<file path="src/rtl/rv_pkg.sv">
// Shared register-file widths and the writeback request payload.
package rv_pkg;

    localparam int unsigned XLEN   = 32;
    localparam int unsigned REG_AW = 5;
    localparam int unsigned NREGS  = 32;

    typedef struct packed {
        logic [REG_AW-1:0] rd;
        logic [XLEN-1:0]   data;
    } wb_req_t;

    // Destination x0 is hard-wired zero; writes to it are discarded.
    function automatic logic is_real_rd(input logic [REG_AW-1:0] rd);
        return rd != '0;
    endfunction

endpackage

</file>
<file path="src/rtl/wb_fifo.sv">
// FIFO of writeback requests with a per-entry valid vector so the
// owner can build a pending-destination mask from the stored entries.
module wb_fifo
    import rv_pkg::*;
#(
    parameter int unsigned DEPTH = 4
) (
    input  logic                             clk,
    input  logic                             rst,
    input  logic                             push,
    input  wb_req_t                          push_req,
    input  logic                             pop,
    output wb_req_t                          head,
    output logic                             full,
    output logic                             empty,
    output logic [$clog2(DEPTH+1)-1:0]       count,
    output logic [DEPTH-1:0]                 entry_valid,
    output wb_req_t                          entries [DEPTH]
);

    localparam int unsigned PTR_W = $clog2(DEPTH);
    localparam int unsigned CNT_W = $clog2(DEPTH + 1);

    logic [PTR_W-1:0] wr_ptr;
    logic [PTR_W-1:0] rd_ptr;
    logic             push_ok;
    logic             pop_ok;
    wb_req_t          mem [DEPTH];

    // Occupancy comes from count alone, so equal pointers are never ambiguous.
    assign full    = (count == CNT_W'(DEPTH));
    assign empty   = (count == '0);
    assign push_ok = push && !full;
    assign pop_ok  = pop && !empty;
    assign head    = mem[rd_ptr];
    assign entries = mem;

    always_ff @(posedge clk or posedge rst) begin
        if (rst) begin
            wr_ptr      <= '0;
            rd_ptr      <= '0;
            count       <= '0;
            entry_valid <= '0;
        end else begin
            if (pop_ok) begin
                rd_ptr              <= rd_ptr + PTR_W'(1);
                entry_valid[rd_ptr] <= 1'b0;
            end
            if (push_ok) begin
                wr_ptr              <= wr_ptr + PTR_W'(1);
                entry_valid[wr_ptr] <= 1'b1;
            end
            count <= count + CNT_W'(push_ok) - CNT_W'(pop_ok);
        end
    end

    // Storage needs no reset; entry_valid gates every use of it.
    always_ff @(posedge clk) begin
        if (push_ok) begin
            mem[wr_ptr] <= push_req;
        end
    end

endmodule

</file>
<file path="src/rtl/rf_writeback_arb.sv">
// Writeback arbiter feeding the regfile write port: ALU results win unless the
// queued LSU head has starved. Optional same-cycle read bypass via RF_WB_BYPASS_EN.
module rf_writeback_arb
    import rv_pkg::*;
#(
    parameter int unsigned DEPTH      = 4,
    parameter int unsigned STARVE_MAX = 7
) (
    input  logic              clk,
    input  logic              rst,
    input  logic              alu_valid,
    input  logic [REG_AW-1:0] alu_rd,
    input  logic [XLEN-1:0]   alu_data,
    output logic              alu_stall,
    input  logic              lsu_valid,
    output logic              lsu_ready,
    input  logic [REG_AW-1:0] lsu_rd,
    input  logic [XLEN-1:0]   lsu_data,
    output logic [NREGS-1:0]  pend_mask,
    output logic              WE,
    output logic [REG_AW-1:0] A3,
    output logic [XLEN-1:0]   WD3
`ifdef RF_WB_BYPASS_EN
    ,
    input  logic [REG_AW-1:0] byp_a1,
    input  logic [REG_AW-1:0] byp_a2,
    output logic              byp_hit1,
    output logic              byp_hit2,
    output logic [XLEN-1:0]   byp_d1,
    output logic [XLEN-1:0]   byp_d2
`endif
);

    localparam int unsigned CNT_W = $clog2(DEPTH + 1);
    localparam int unsigned AGE_W = $clog2(STARVE_MAX + 1);

    logic              q_push;
    logic              q_pop;
    logic              q_full;
    logic              q_empty;
    logic [CNT_W-1:0]  q_count;
    logic [CNT_W-1:0]  q_count_next;
    logic [DEPTH-1:0]  q_valid;
    wb_req_t           q_head;
    wb_req_t           q_entries [DEPTH];
    wb_req_t           push_req;

    logic [AGE_W-1:0]  age;
    logic              force_pop;
    logic              wr_en;
    wb_req_t           wr_req;

    wb_fifo #(
        .DEPTH (DEPTH)
    ) u_fifo (
        .clk         (clk),
        .rst         (rst),
        .push        (q_push),
        .push_req    (push_req),
        .pop         (q_pop),
        .head        (q_head),
        .full        (q_full),
        .empty       (q_empty),
        .count       (q_count),
        .entry_valid (q_valid),
        .entries     (q_entries)
    );

    // Writes to x0 are accepted from the LSU but never queued.
    assign push_req.rd   = lsu_rd;
    assign push_req.data = lsu_data;
    assign q_push        = lsu_valid && lsu_ready && is_real_rd(lsu_rd);

    // Arbitration looks only at registered queue state plus the ALU request.
    assign force_pop = (age == AGE_W'(STARVE_MAX)) && !q_empty;
    assign alu_stall = force_pop && alu_valid;

    always_comb begin
        q_pop  = 1'b0;
        wr_en  = 1'b0;
        wr_req = '0;
        if (force_pop) begin
            q_pop  = 1'b1;
            wr_en  = 1'b1;
            wr_req = q_head;
        end else if (alu_valid && is_real_rd(alu_rd)) begin
            wr_en       = 1'b1;
            wr_req.rd   = alu_rd;
            wr_req.data = alu_data;
        end else if (!q_empty) begin
            q_pop  = 1'b1;
            wr_en  = 1'b1;
            wr_req = q_head;
        end
    end

    assign q_count_next = q_count + CNT_W'(q_push) - CNT_W'(q_pop);

    // lsu_ready is a register so it reads 0 throughout reset and has no lsu_* path.
    always_ff @(posedge clk or posedge rst) begin
        if (rst) begin
            lsu_ready <= 1'b0;
        end else begin
            lsu_ready <= (q_count_next != CNT_W'(DEPTH));
        end
    end

    // Head age: cleared when the queue is empty or the head leaves, saturating otherwise.
    always_ff @(posedge clk or posedge rst) begin
        if (rst) begin
            age <= '0;
        end else if (q_empty || q_pop) begin
            age <= '0;
        end else if (age != AGE_W'(STARVE_MAX)) begin
            age <= age + AGE_W'(1);
        end
    end

    // Regfile write port register; address/data hold when no write is issued.
    always_ff @(posedge clk or posedge rst) begin
        if (rst) begin
            WE  <= 1'b0;
            A3  <= '0;
            WD3 <= '0;
        end else begin
            WE <= wr_en;
            if (wr_en) begin
                A3  <= wr_req.rd;
                WD3 <= wr_req.data;
            end
        end
    end

    always_comb begin
        pend_mask = '0;
        for (int i = 0; i < int'(DEPTH); i++) begin
            if (q_valid[i]) begin
                pend_mask[q_entries[i].rd] = 1'b1;
            end
        end
        pend_mask[0] = 1'b0;
    end

`ifdef RF_WB_BYPASS_EN
    // Forward the write in flight to readers in the same cycle.
    assign byp_hit1 = WE && (A3 == byp_a1) && is_real_rd(byp_a1);
    assign byp_hit2 = WE && (A3 == byp_a2) && is_real_rd(byp_a2);
    assign byp_d1   = WD3;
    assign byp_d2   = WD3;
`endif

endmodule

</file>
<file path="config.mk">
export PLATFORM = ihp-sg13g2
export DESIGN_NAME = rf_writeback_arb
export DESIGN_NICKNAME = d
export VERILOG_FILES = /design/src/rtl/rv_pkg.sv /design/src/rtl/wb_fifo.sv /design/src/rtl/rf_writeback_arb.sv
export SDC_FILE = /design/constraint.sdc
export NUM_CORES = 1
export LEC_CHECK = 0
export BUFFER_PORTS_ARGS = -buffer_cell sg13g2_buf_2
export CORE_AREA = 25 25 212 215
export CTS_BUF_LIST = sg13g2_buf_4
export CTS_CLUSTER_SIZE = 7
export DETAILED_ROUTE_END_ITERATION = 8
export DIE_AREA = 0 0 237 240
export GPL_ROUTABILITY_DRIVEN = 0
export GPL_TIMING_DRIVEN = 0
export HOLD_SLACK_MARGIN = 0.02
export PLACE_DENSITY = 0.81
export SKIP_LAST_GASP = 1
export SLEW_MARGIN = 20
export SYNTH_ARGS = -nofsm -noshare
export SYNTH_HDL_FRONTEND = slang
export SYNTH_SLANG_ARGS = --single-unit
</file>
<file path="constraint.sdc">
create_clock -name clk -period 1.5 [get_ports clk]
set_clock_uncertainty 0.1 [all_clocks]
set_input_delay 0.3 -clock clk [delete_from_list [all_inputs] [get_ports clk]]
set_output_delay 0.3 -clock clk [all_outputs]
set_load 0.03 [all_outputs]
</file>
== Yosys cells after proc, flatten, opt, wreduce, memory -nomap -nowiden ==
Cells that the tools add are included.

* Output and inout port bits: 72
* Bits in registers: 201
* Word-level logic and storage cells: 106

* Bitwise operators: 8
* Order comparisons: 15
* $add $sub $neg: 7
* Reductions and logical operators: 21
* Equality and inequality tests: 4
* Muxes and demuxes: 34

{| class="wikitable"
|+ Operator list
! kind !! number
|-
| two-way mux 37 bit || 6
|-
| bitwise mux 148 bit || 1
|-
| two-way mux 32 bit || 4
|-
| OR 32 bit || 3
|-
| binary-select mux 37 bit (select 2 bit) || 1
|-
| demux 37 bit (select 2 bit) || 1
|-
| < comparator 5 x 6 -> 1 bit, second input constant || 4
|-
| demux 1 bit (select 5 bit) || 4
|-
| >= comparator 5 x 1 -> 1 bit, second input constant || 4
|-
| logical AND 1 bit || 14
|-
| two-way mux 1 bit || 11
|-
| nonzero test 5 bit || 2
|-
| two-way mux 4 bit || 2
|-
| adder 3 x 1 -> 3 bit || 2
|-
| == test 3 bit, second input constant || 2
|-
| >= comparator 3 bit, second input constant || 2
|-
| < comparator 2 x 3 -> 1 bit, second input constant || 2
|-
| two-way mux 3 bit || 2
|-
| != test 3 bit, second input constant || 2
|-
| inverter 2 -> 3 bit || 2
|-
| subtractor 3 x 1 -> 3 bit || 2
|-
| adder 2 x 1 -> 2 bit, second input constant || 2
|-
| bitwise AND 4 bit || 1
|-
| demux 1 bit (select 2 bit) || 2
|-
| other kinds (9) || 11
|}

== Depth between registers and ports, before layout ==
Gate-level depths: netlist of the first run.

* Word-level depth: 11
* Depth in mapped cells: 9

== By module ==
From an unflattened synthesis of the first run, not the netlist that was laid out.

* Cells, all modules: 846
* Area total of the unflattened synthesis: 19054.9 um2

{| class="wikitable"
|+ By module, submodules not included
! module !! cells an instance !! area an instance (um2) !! sequential area each (um2) !! instances
|-
| wb_fifo || 432 || 13268.7 || 7789.2 || 1
|-
| rf_writeback_arb || 414 || 5786.2 || 2057.5 || 1
|}

== Worst setup path after synthesis of the first run ==
OpenSTA, ideal clock, no wires.

* Path type: in2reg
* From: input port lsu_rd[3]
* To: register u_fifo.mem (netlist bit u_fifo.entries[121])
* Setup slack: 0.157 ns
* Arrival time: 1.121 ns
* Data required time: 1.278 ns
* Stages: 8
* Path through: nor4_2 > a21oi_2 > nand2_2 > or3_1 > buf_4 > buf_16 > buf_16 > mux2_1

* Longest elaborated chain between the ends: 3

{| class="wikitable"
|+ Ends and longest elaborated chain
! element !! RTL line !! RTL
|-
| start: declaration || rf_writeback_arb.sv:17 || <nowiki>input logic [REG_AW-1:0] lsu_rd,</nowiki>
|-
| nonzero test 5 bit || rv_pkg.sv:15 || <nowiki>return rd != '0;</nowiki>
|-
| logical AND 1 bit || rf_writeback_arb.sv:72 || <nowiki>assign q_push = lsu_valid && lsu_ready && is_real_rd(lsu_rd);</nowiki>
|-
| logical AND 1 bit || wb_fifo.sv:33 || <nowiki>assign push_ok = push && !full;</nowiki>
|-
| end signal: indexed assignment || wb_fifo.sv:60 || <nowiki>mem[wr_ptr] <= push_req;</nowiki>
|-
| end: declaration || wb_fifo.sv:28 || <nowiki>wb_req_t mem [DEPTH];</nowiki>
|}

Every way passes these cells.
A chain may end at the register's enable or synchronous reset.

== Final worst setup path of the first run ==
* From: register u_fifo.mem (netlist bit u_fifo.entries[73])
* To: output port pend_mask[17]

* Longest elaborated chain between the ends: 8

{| class="wikitable"
|+ Ends and longest elaborated chain
! element !! RTL line !! RTL
|-
| < comparator 5 x 6 -> 1 bit (implied by the code) or >= comparator 5 x 1 -> 1 bit (tied branches) || rf_writeback_arb.sv:138 || <nowiki>pend_mask[q_entries[i].rd] = 1'b1;</nowiki>
|-
| logical AND 1 bit (implied by the code) || rf_writeback_arb.sv:138 ||
|-
| two-way mux 1 bit (implied by the code) || rf_writeback_arb.sv:138 ||
|-
| demux 1 bit (select 5 bit) (*) || rf_writeback_arb.sv:138 ||
|-
| OR 32 bit (no source line) (*) || -- ||
|-
| two-way mux 32 bit (*) || rf_writeback_arb.sv:137 || <nowiki>if (q_valid[i]) begin</nowiki>
|-
| OR 32 bit (no source line) || -- ||
|-
| two-way mux 32 bit (*) || rf_writeback_arb.sv:137 ||
|-
| end: declaration || rf_writeback_arb.sv:19 || <nowiki>output logic [NREGS-1:0] pend_mask,</nowiki>
|}

Every way passes the cells marked *; elsewhere a longest branch is shown, timed or not.

==> out/results.ini, run 1 <==
[floorplanning]
die_h_um=240
n_tap_cell=0
start_util=0.529
io_pins=150
dieArea_um2=56900
chipWidth_um=237
core-area_um2=34500
num_rows=49

[cells_and_area]
layout_common_cells=173 x dfrbpq_1, 149 x buf_2, 148 x tiehi
layout-drive-gt1-share=0.311
fin_nets=1393
fillCellCount=1386
layout_commonest_cell=dfrbpq_1
area.growth.synth_to_final_pct=35.0
fin_area_um2=24600
n_antenna_cell=0

[clock_tree]
htree_levels=3
cts.root.buffer_cell=buf_4
clock_latency_ns=0.38
cts_sinks=201
clkTransAtPathRegs_ns=0.05
tritoncts=built
clk_path_buf_depth=3
cts-buffers-inserted=44

[power_and_ir_drop]
p_int_w=0.0177
irDropWorstVdd_mv=18.0
p_sw_w=0.00703
pwr-share-comb=0.407
p_leak_nw=854
pwr-share-seq=0.488
pwr-share-clk=0.105
cellPowerDensity_nw_per_um2=1000
power_switching_share=0.285

[yosys]
synth_compound_area_frac=0.0867
synth_comb_area_leader=multiplexers
yosys.area_share.simple=0.0668
syn_avg_cell_area_um2=22.2
syn_inst=823
ys_seq_area_frac=0.540
syn_area_um2=18200
synth_warnings=1
synth-seq-cells=201
synth-xor-area-share=0.00637
ys.flop_type=dfrbpq_1
ys_types=36
muxShareOfSynthArea=0.223

[worst_setup_path]
worst_setup_path_start_kind=flop
critical_path_required_ns=1.10
critPathMaxFanout=7
worstSetupEndpointType=output pin
worstPathArrival_ns=1.23
worstSetupPathType=flop to output pin

[sta]
finalCriticalPeriod_ns=1.63
rsz0062_at_grt=yes
fmax_mhz=613
tightest_slew_ns=0.316
relSlewSlack=0.874
setup_viol=31
whs_ns=0.0527
drv_fanout=0
slew_violations=0
setup_tns_ns=-2.08
period_share=1.09
final-hold-violation-count=0
setup_slack_ns=-0.132

[drt]
antenna_left=0
vias=8210
wl_um=44100
wl_metal2_um=23100
wire_per_inst_um=33.0
drt-initial-drc-count=513
drc=0
viasPerCell=6.15
dr.pass1.iters=4
dr_wl_metal4_um=2230
route.metal3.wl_um=18700

[global_route]
grt-ovfl-total=0
grt_max_degree=9
track_usage=0.0954
antenna_found_initial=0
grt_pass1_vias=8119
grt_pass1_wl_um=61700

[run_status]
outcome=finished, violations left
violations=negative setup slack

[hold_path]
hp-class=input port to flop

[placement]
port_buffers=148
dp_hpwl_um=30900
placed_area_um2=21000

[job]
drv_cap=0

## synthesized netlist by cell type, types with 12 or more instances
| cell type | count | share of area |
|---|---|---|
| dfrbpq_1 | 201 | 0.54 |
| mux2_1 | 146 | 0.15 |
| a22oi_1 | 100 | 0.060 |
| buf_1 | 55 | 0.022 |
| inv_1 | 54 | 0.016 |
| o21ai_1 | 46 | 0.023 |
| nand2_1 | 43 | 0.017 |
| mux4_1 | 37 | 0.077 |
| and3_1 | 20 | 0.014 |
| nor3_1 | 20 | 0.010 |
| buf_2 | 15 | 0.0075 |
| nor2_1 | 12 | 0.0048 |
## flip-flops by register name, indices dropped and copies added, names as in the netlist
register and cells:
u_fifo.count 3, age 3, u_fifo.entry_valid 4, WE 1
u_fifo.entries 148, A3 5, lsu_ready 1, u_fifo.wr_ptr 2
WD3 32, u_fifo.rd_ptr 2
## critical path, stage by stage, from the launching register on
cell,delay (ns)
dfrbpq_2,0.25
inv_2,0.09
nor3_2,0.19
a22oi_1,0.16
nand2_2,0.08
buf_8,0.09
## logic make-up after synthesis
logic type             Yosys count
AO/OA/AOI/OAI                  152
XOR/XNOR                         8
buffers and inverters          146
flip-flops                     201
multiplexers                   183
other                            2
AND/OR/NAND/NOR                131
## power groups by stage
| stage | sequential [W] | combinational, W | clock, W |
|---|---|---|---|
| 2_1_floorplan | 0.0120 | 0.00571 | 0 |
| 3_5_place_dp | 0.0118 | 0.00838 | 0 |
| 3_3_place_gp | 0.0118 | 0.00803 | 0 |
| 5_1_grt | 0.0122 | 0.0106 | 0.00283 |
| 6_report | 0.0120 | 0.0101 | 0.00260 |
| 4_1_cts | 0.0120 | 0.00941 | 0.00259 |
## layout make-up
cell class | count | area (um2) | area share
tie | 149 | 1080 | 0.0439
inverter | 55 | 323 | 0.0131
sequential | 201 | 9900 | 0.402
clock buffer | 49 | 711 | 0.0289
clock inverter | 17 | 111 | 0.00449
buffer | 51 | 902 | 0.0366
timing repair buffer | 339 | 4340 | 0.176
multi-input combinational | 474 | 7260 | 0.295
## per-layer routing
metal | track usage | vias up | share of wire
Metal5 | 0 | - | 0.00098
Metal4 | 0.00242 | 6 | 0.051
Metal3 | 0.149 | 363 | 0.42
Metal2 | 0.239 | 3830 | 0.52
Metal1 | - | 4011 | -
## final timing paths
path	start	endpoint	slack [ns]	depth (start not counted)
min	alu_data[16]	WD3[16]	0.05	3
max	u_fifo.entries[73]	pend_mask[17]	-0.13	5
max reg2reg	age[0]	A3[0]	0.02	11
min in group asynchronous	rst	WE	0.22	3
min reg2reg	age[0]	age[0]	0.18	1
max in group asynchronous	rst	u_fifo.count[0]	0.45	5
## stage by stage
| step | utilization | std cells | worst slack (ns) | total power [W] |
|---|---|---|---|---|
| finish | 0.714 | 1335 | -0.132 | 0.0247 |
| global route | 0.714 | 1335 | -0.182 | 0.0257 |
| CTS | 0.678 | 1263 | -0.0677 | 0.0240 |
| detailed placement | 0.609 | 1169 | -0.934 | 0.0202 |
| global placement | 0.599 | 1118 | -0.176 | 0.0198 |
| floorplan | - | 970 | 0.157 | 0.0177 |
## what timing repair did
item | 4_1_cts | 5_1_grt
endpoints found under the hold margin | 23 | 112
hold buffers | 21 | 41
resized for setup | 224 | 56
setup buffers | 45 | 33
setup endpoints to repair | 191 | 124
pin swaps | 50 | 44
Power figures use the tool's default switching activity.
==> run 2, diff against run 1 <==
ABC_AREA = 1   (was unset)
CAP_MARGIN = 20   (was unset)
==> out/results.ini, run 2 <==
[run_status]
outcome=finished, violations left
violations=negative setup slack

[global_route]
grt_pass1_vias=10323
track_usage=0.123
grt-ovfl-total=0
grt_pass1_wl_um=79100
grt_max_degree=9
antenna_found_initial=0

[placement]
dp.cells=1526
dp_hpwl_um=39500
placed_area_um2=21200
pre_cts_slack_ns=-0.837
port_buffers=148

[clock_tree]
cts_sinks=201
cts.root.buffer_cell=buf_4
clk_path_buf_depth=3
clkTransAtPathRegs_ns=0.05
htree_levels=3
cts-buffers-inserted=44
clock_latency_ns=0.39
tritoncts=built

[worst_setup_path]
critical-path-max-stage-delay_ns=0.24
worstSetupPathType=flop to output pin
crit_family=simple AND/OR/NAND/NOR gates
worstSetupEndpointType=output pin
critical_path_required_ns=1.10
cp_num_buf_inv=3
path_cells=inv_4 -> nor3_2 -> inv_2 -> nor2_1 -> or4_1 -> buf_8
cp_slowest_cell=dfrbpq_2
worstPathArrival_ns=1.30
worst_setup_path_start_kind=flop
critPathMaxFanout=5

[yosys]
synth-seq-cells=201
ys_seq_area_frac=0.539
yosys.area_share.simple=0.226
yosys.area.top_type_share=0.539
post-synth-top-count-cell=nand2_1
synth_compound_area_frac=0.146
syn_area_um2=18300
yosys-top-cells-area=dfrbpq_1 54%, nand2_1 9.5%, o21ai_1 7.6%, a22oi_1 4.4%, nor2_1 3.4%
muxShareOfSynthArea=0
ys_types=31
synth_warnings=1
syn_avg_cell_area_um2=15.7
ys.flop_type=dfrbpq_1
yosysTopAreaCell=dfrbpq_1
synthTopCellsByCount=238 x nand2_1, 201 x dfrbpq_1, 153 x o21ai_1
synth-xor-area-share=0.00477
synth_comb_area_leader=simple AND/OR/NAND/NOR gates
syn_inst=1160

[sta]
setup_tns_ns=-4.61
drv_fanout=0
setup_viol=36
finalCriticalPeriod_ns=1.70
rsz0062_at_grt=yes
setup_slack_ns=-0.199
period_share=1.13
relSlewSlack=0.871
final-hold-violation-count=0
fmax_mhz=588
tightest_slew_ns=0.323
slew_violations=0

[cells_and_area]
finalNonFillerCells=1753
area.growth.synth_to_final_pct=37.5
fin_nets=1814
layout_common_cells=222 x nand2_1, 177 x buf_2, 171 x dfrbpq_1
layout_commonest_cell=nand2_1
n_antenna_cell=0
fillCellCount=1497
fin_area_um2=25100
largest_reg_flops=148
layout-drive-gt1-share=0.289

[floorplanning]
n_tap_cell=0
io_pins=150
dieArea_um2=56900
core-area_um2=34500
num_rows=49
start_util=0.530
die_h_um=240
chipWidth_um=237

[drt]
dr.pass1.iters=5
viasPerCell=6.34
vias=11114
drt-initial-drc-count=1142
wire_per_inst_um=32.0
wl_um=56200
drc=0
antenna_left=0

[job]
drv_cap=0

[power_and_ir_drop]
p_leak_nw=786
cellPowerDensity_nw_per_um2=926
irDropWorstVdd_mv=25.4
power.total_w=0.0233

[hold_path]
hp-class=input port to flop

[run 2: cell count changes after synthesis, moves of 20 or more]
cell / change
nor3_1: +33
mux4_1: -37
buf_1: -29
a221oi_1: +20
and3_1: -20
nand3_1: +25
a22oi_1: -26
mux2_1: -146
nor2_1: +73
nand2_1: +195
inv_1: +56
o21ai_1: +107
[run 2: cell families (layout without fill, tap and decap cells)]
logic type      count (synthesis)  in the layout
simple gates                  496            496
buf+inv                       189            635
other cells                     2            149
xor+xnor                        6              6
flops                         201            201
compound gates                266            266
[run 2: per-stage QoR]
step / util / hold slack, ns
2_1_floorplan: - / 0.157
3_3_place_gp: 0.600 / 0.169
3_5_place_dp: 0.614 / 0.182
4_1_cts: 0.693 / 0.0205
5_1_grt: 0.728 / 0.0194
6_report: 0.728 / 0.0356
[run 2: report_power, final]
| part | internal [W] | switching, W |
|---|---|---|
| Combinational | 0.00365 | 0.00531 |
| Sequential | 0.0106 | 0.00105 |
| Clock | 0.00124 | 0.00140 |
[run 2: path summary, 6_finish.rpt]
| path | from | endpoint | slack, ns | cells after the start |
|---|---|---|---|---|
| max | u_fifo.entries[32] | pend_mask[23] | -0.20 | 6 |
| min | lsu_data[22] | u_fifo.entries[133] | 0.04 | 3 |
| max reg2reg | u_fifo.count[2] | u_fifo.count[0] | -0.12 | 14 |
| min reg2reg | u_fifo.entries[18] | u_fifo.entries[18] | 0.19 | 2 |
| max in group asynchronous | rst | WD3[0] | 0.66 | 4 |
| min in group asynchronous | rst | WD3[20] | 0.24 | 3 |
[run 2: repair_timing]
action                     CTS  global route
setup endpoints to repair  193           194
hold buffers                28            15
hold endpoints to repair    28            24
setup buffers               91            55
pin swaps                   58            50
gates resized for setup    211           102
[run 2: cell type report]
class	count	area, um2	share of cell area
clock inverter	14	90.7	0.00361
clock buffer	49	711	0.0283
timing repair buffer	397	4520	0.180
buffer	59	798	0.0318
sequential	201	9900	0.394
tie	149	1080	0.0430
multi-input combinational	768	7250	0.289
inverter	116	764	0.0304
[run 2: per-layer routing]
layer / vias up / GRT usage / routed length (um) / part of all wire
Metal4: 19 / 0.0112 / 5380 / 0.096
Metal5: - / 0 / 144 / 0.0026
Metal1: 5104 / - / - / -
Metal2: 5187 / 0.310 / 27500 / 0.49
Metal3: 804 / 0.184 / 23100 / 0.41
[run 2: worst reg2reg max path, stage delays in order (launching register included)]
cell and delay [ns]:
dfrbpq_1 0.23, nand3_1 0.11, nor2b_2 0.12, inv_2 0.07, buf_1 0.09, buf_1 0.09, buf_1 0.08, buf_1 0.07
buf_1 0.06, buf_1 0.06, buf_1 0.07, buf_1 0.07, buf_1 0.08, buf_1 0.10, xnor2_1 0.10
==> run 3, diff against run 2 <==
CORE_AREA = 25 25 202 205   (was 25 25 212 215)
DIE_AREA = 0 0 227 230   (was 0 0 237 240)
PLACE_DENSITY = 0.85   (was 0.81)
clock period = 1.7 ns   (was 1.5 ns; I/O delays follow)
==> out/results.ini, run 3 (synthesis results as in run 2) <==
[global_route]
grt_pass1_vias=9970
busiest_layer=Metal2
grt_pass1_wl_um=74300
antenna_found_initial=0
use_metal2=0.315
metal4_usage=0.00623
track_usage=0.126
grt_max_degree=9
metal3_usage=0.198
grt-ovfl-total=0

[cells_and_area]
layout_common_cells=229 x nand2_1, 198 x buf_2, 177 x dfrbpq_1
layout_commonest_cell=nand2_1
area.growth.synth_to_final_pct=30.1
fin_area_um2=23800
largest_reg_flops=148
fin_nets=1741
layout-drive-gt1-share=0.283
post-route-util=0.760
n_antenna_cell=0

[floorplanning]
n_tap_cell=0
io_pins=150
num_rows=47
start_util=0.584
core-area_um2=31300
dieArea_um2=52200
die_h_um=230
chipWidth_um=227

[clock_tree]
tritoncts=built
clk_path_buf_depth=3
cts.root.buffer_cell=buf_4
clock_latency_ns=0.39
cts-buffers-inserted=43
cts_sinks=201
htree_levels=3
clkTransAtPathRegs_ns=0.06

[sta]
drv_fanout=0
setup_slack_ns=-0.0624
period_share=1.04
slew_violations=0
fmax_mhz=567
rsz0062_at_grt=yes
whs_ns=0.0510
finalCriticalPeriod_ns=1.76
setup_viol=15
relSlewSlack=0.881
final-hold-violation-count=0
tightest_slew_ns=0.299

[worst_setup_path]
critPathMaxFanout=5
worstPathArrival_ns=1.32
worstSetupEndpointType=output pin
worstSetupPathType=flop to output pin
critical_path_required_ns=1.26
worst_setup_path_start_kind=flop

[run_status]
violations=negative setup slack
outcome=finished, violations left

[placement]
pre_cts_slack_ns=-0.551
port_buffers=148
placed_area_um2=21200
dp_hpwl_um=38600

[power_and_ir_drop]
p_leak_nw=648
irDropWorstVdd_mv=34.1
cellPowerDensity_nw_per_um2=843

[drt]
viasPerCell=6.49
wl_um=55600
dr.pass1.iters=8
drc=0
drt-initial-drc-count=1247
wire_per_inst_um=32.9
vias=10956
antenna_left=0

[job]
drv_cap=0

[hold_path]
hp-class=input port to flop

-- run 3: changes by cell type in the layout (fill, tap and decap cells not counted), sizes merged --
cell / previous run / this run
dlygate4sd3: 43 / 1
inv: 130 / 136
buf: 462 / 432
-- run 3: worst max-delay path, stage by stage (launching register included) --
cell	delay, ns
dfrbpq_2	0.23
buf_1	0.10
nor3_2	0.16
buf_2	0.14
nand2_1	0.08
nand4_1	0.09
buf_2	0.14
-- run 3: what timing repair did --
action,4_1_cts,5_1_grt
gates resized for setup,75,157
hold buffers,0,1
hold endpoints to repair,0,1
setup endpoints to repair,157,144
setup buffers,28,75
pin swaps,23,49
-- run 3: final timing paths --
path                                    start                     to  slack (ns)  depth (start not counted)
max in group asynchronous                 rst  u_fifo.entry_valid[1]        0.39                          6
min in group asynchronous                 rst                WD3[15]        0.46                          4
setup reg to reg              u_fifo.count[1]    u_fifo.entries[104]           0                         11
hold / removal                      alu_rd[0]                  A3[0]        0.05                          3
hold reg to reg                        age[0]                 age[0]        0.17                          1
setup / recovery           u_fifo.entries[69]           pend_mask[4]       -0.06                          6
-- run 3: metal layers --
layer | wire (um) | vias up
Metal5 | 315 | -
Metal2 | 26000 | 5121
Metal3 | 23000 | 851
Metal4 | 6250 | 34
Metal1 | - | 4950
-- run 3: layout make-up --
cell class,count,area (um2)
Sequential cell,201,9890
Fill cell,1277,7530
Multi-Input combinational cell,768,7240
Timing Repair Buffer,323,3180
Tie cell,149,1080
Buffer,61,795
Inverter,116,749
Clock buffer,49,711
Clock inverter,20,127
-- run 3: stage by stage --
step	power (W)	std cells	TNS [ns]
floorplan	0.0138	1307	0
global placement	0.0157	1455	-25.68
detailed placement	0.0162	1527	-53.92
CTS	0.0187	1612	-0.0405
global route	0.0208	1687	-2.07
finish	0.0200	1687	-0.337
-- run 3: power breakdown --
group          total, W  switching, W  internal (W)
Clock           0.00237       0.00126       0.00111
Sequential       0.0103      0.000950       0.00936
Combinational   0.00735       0.00459       0.00276
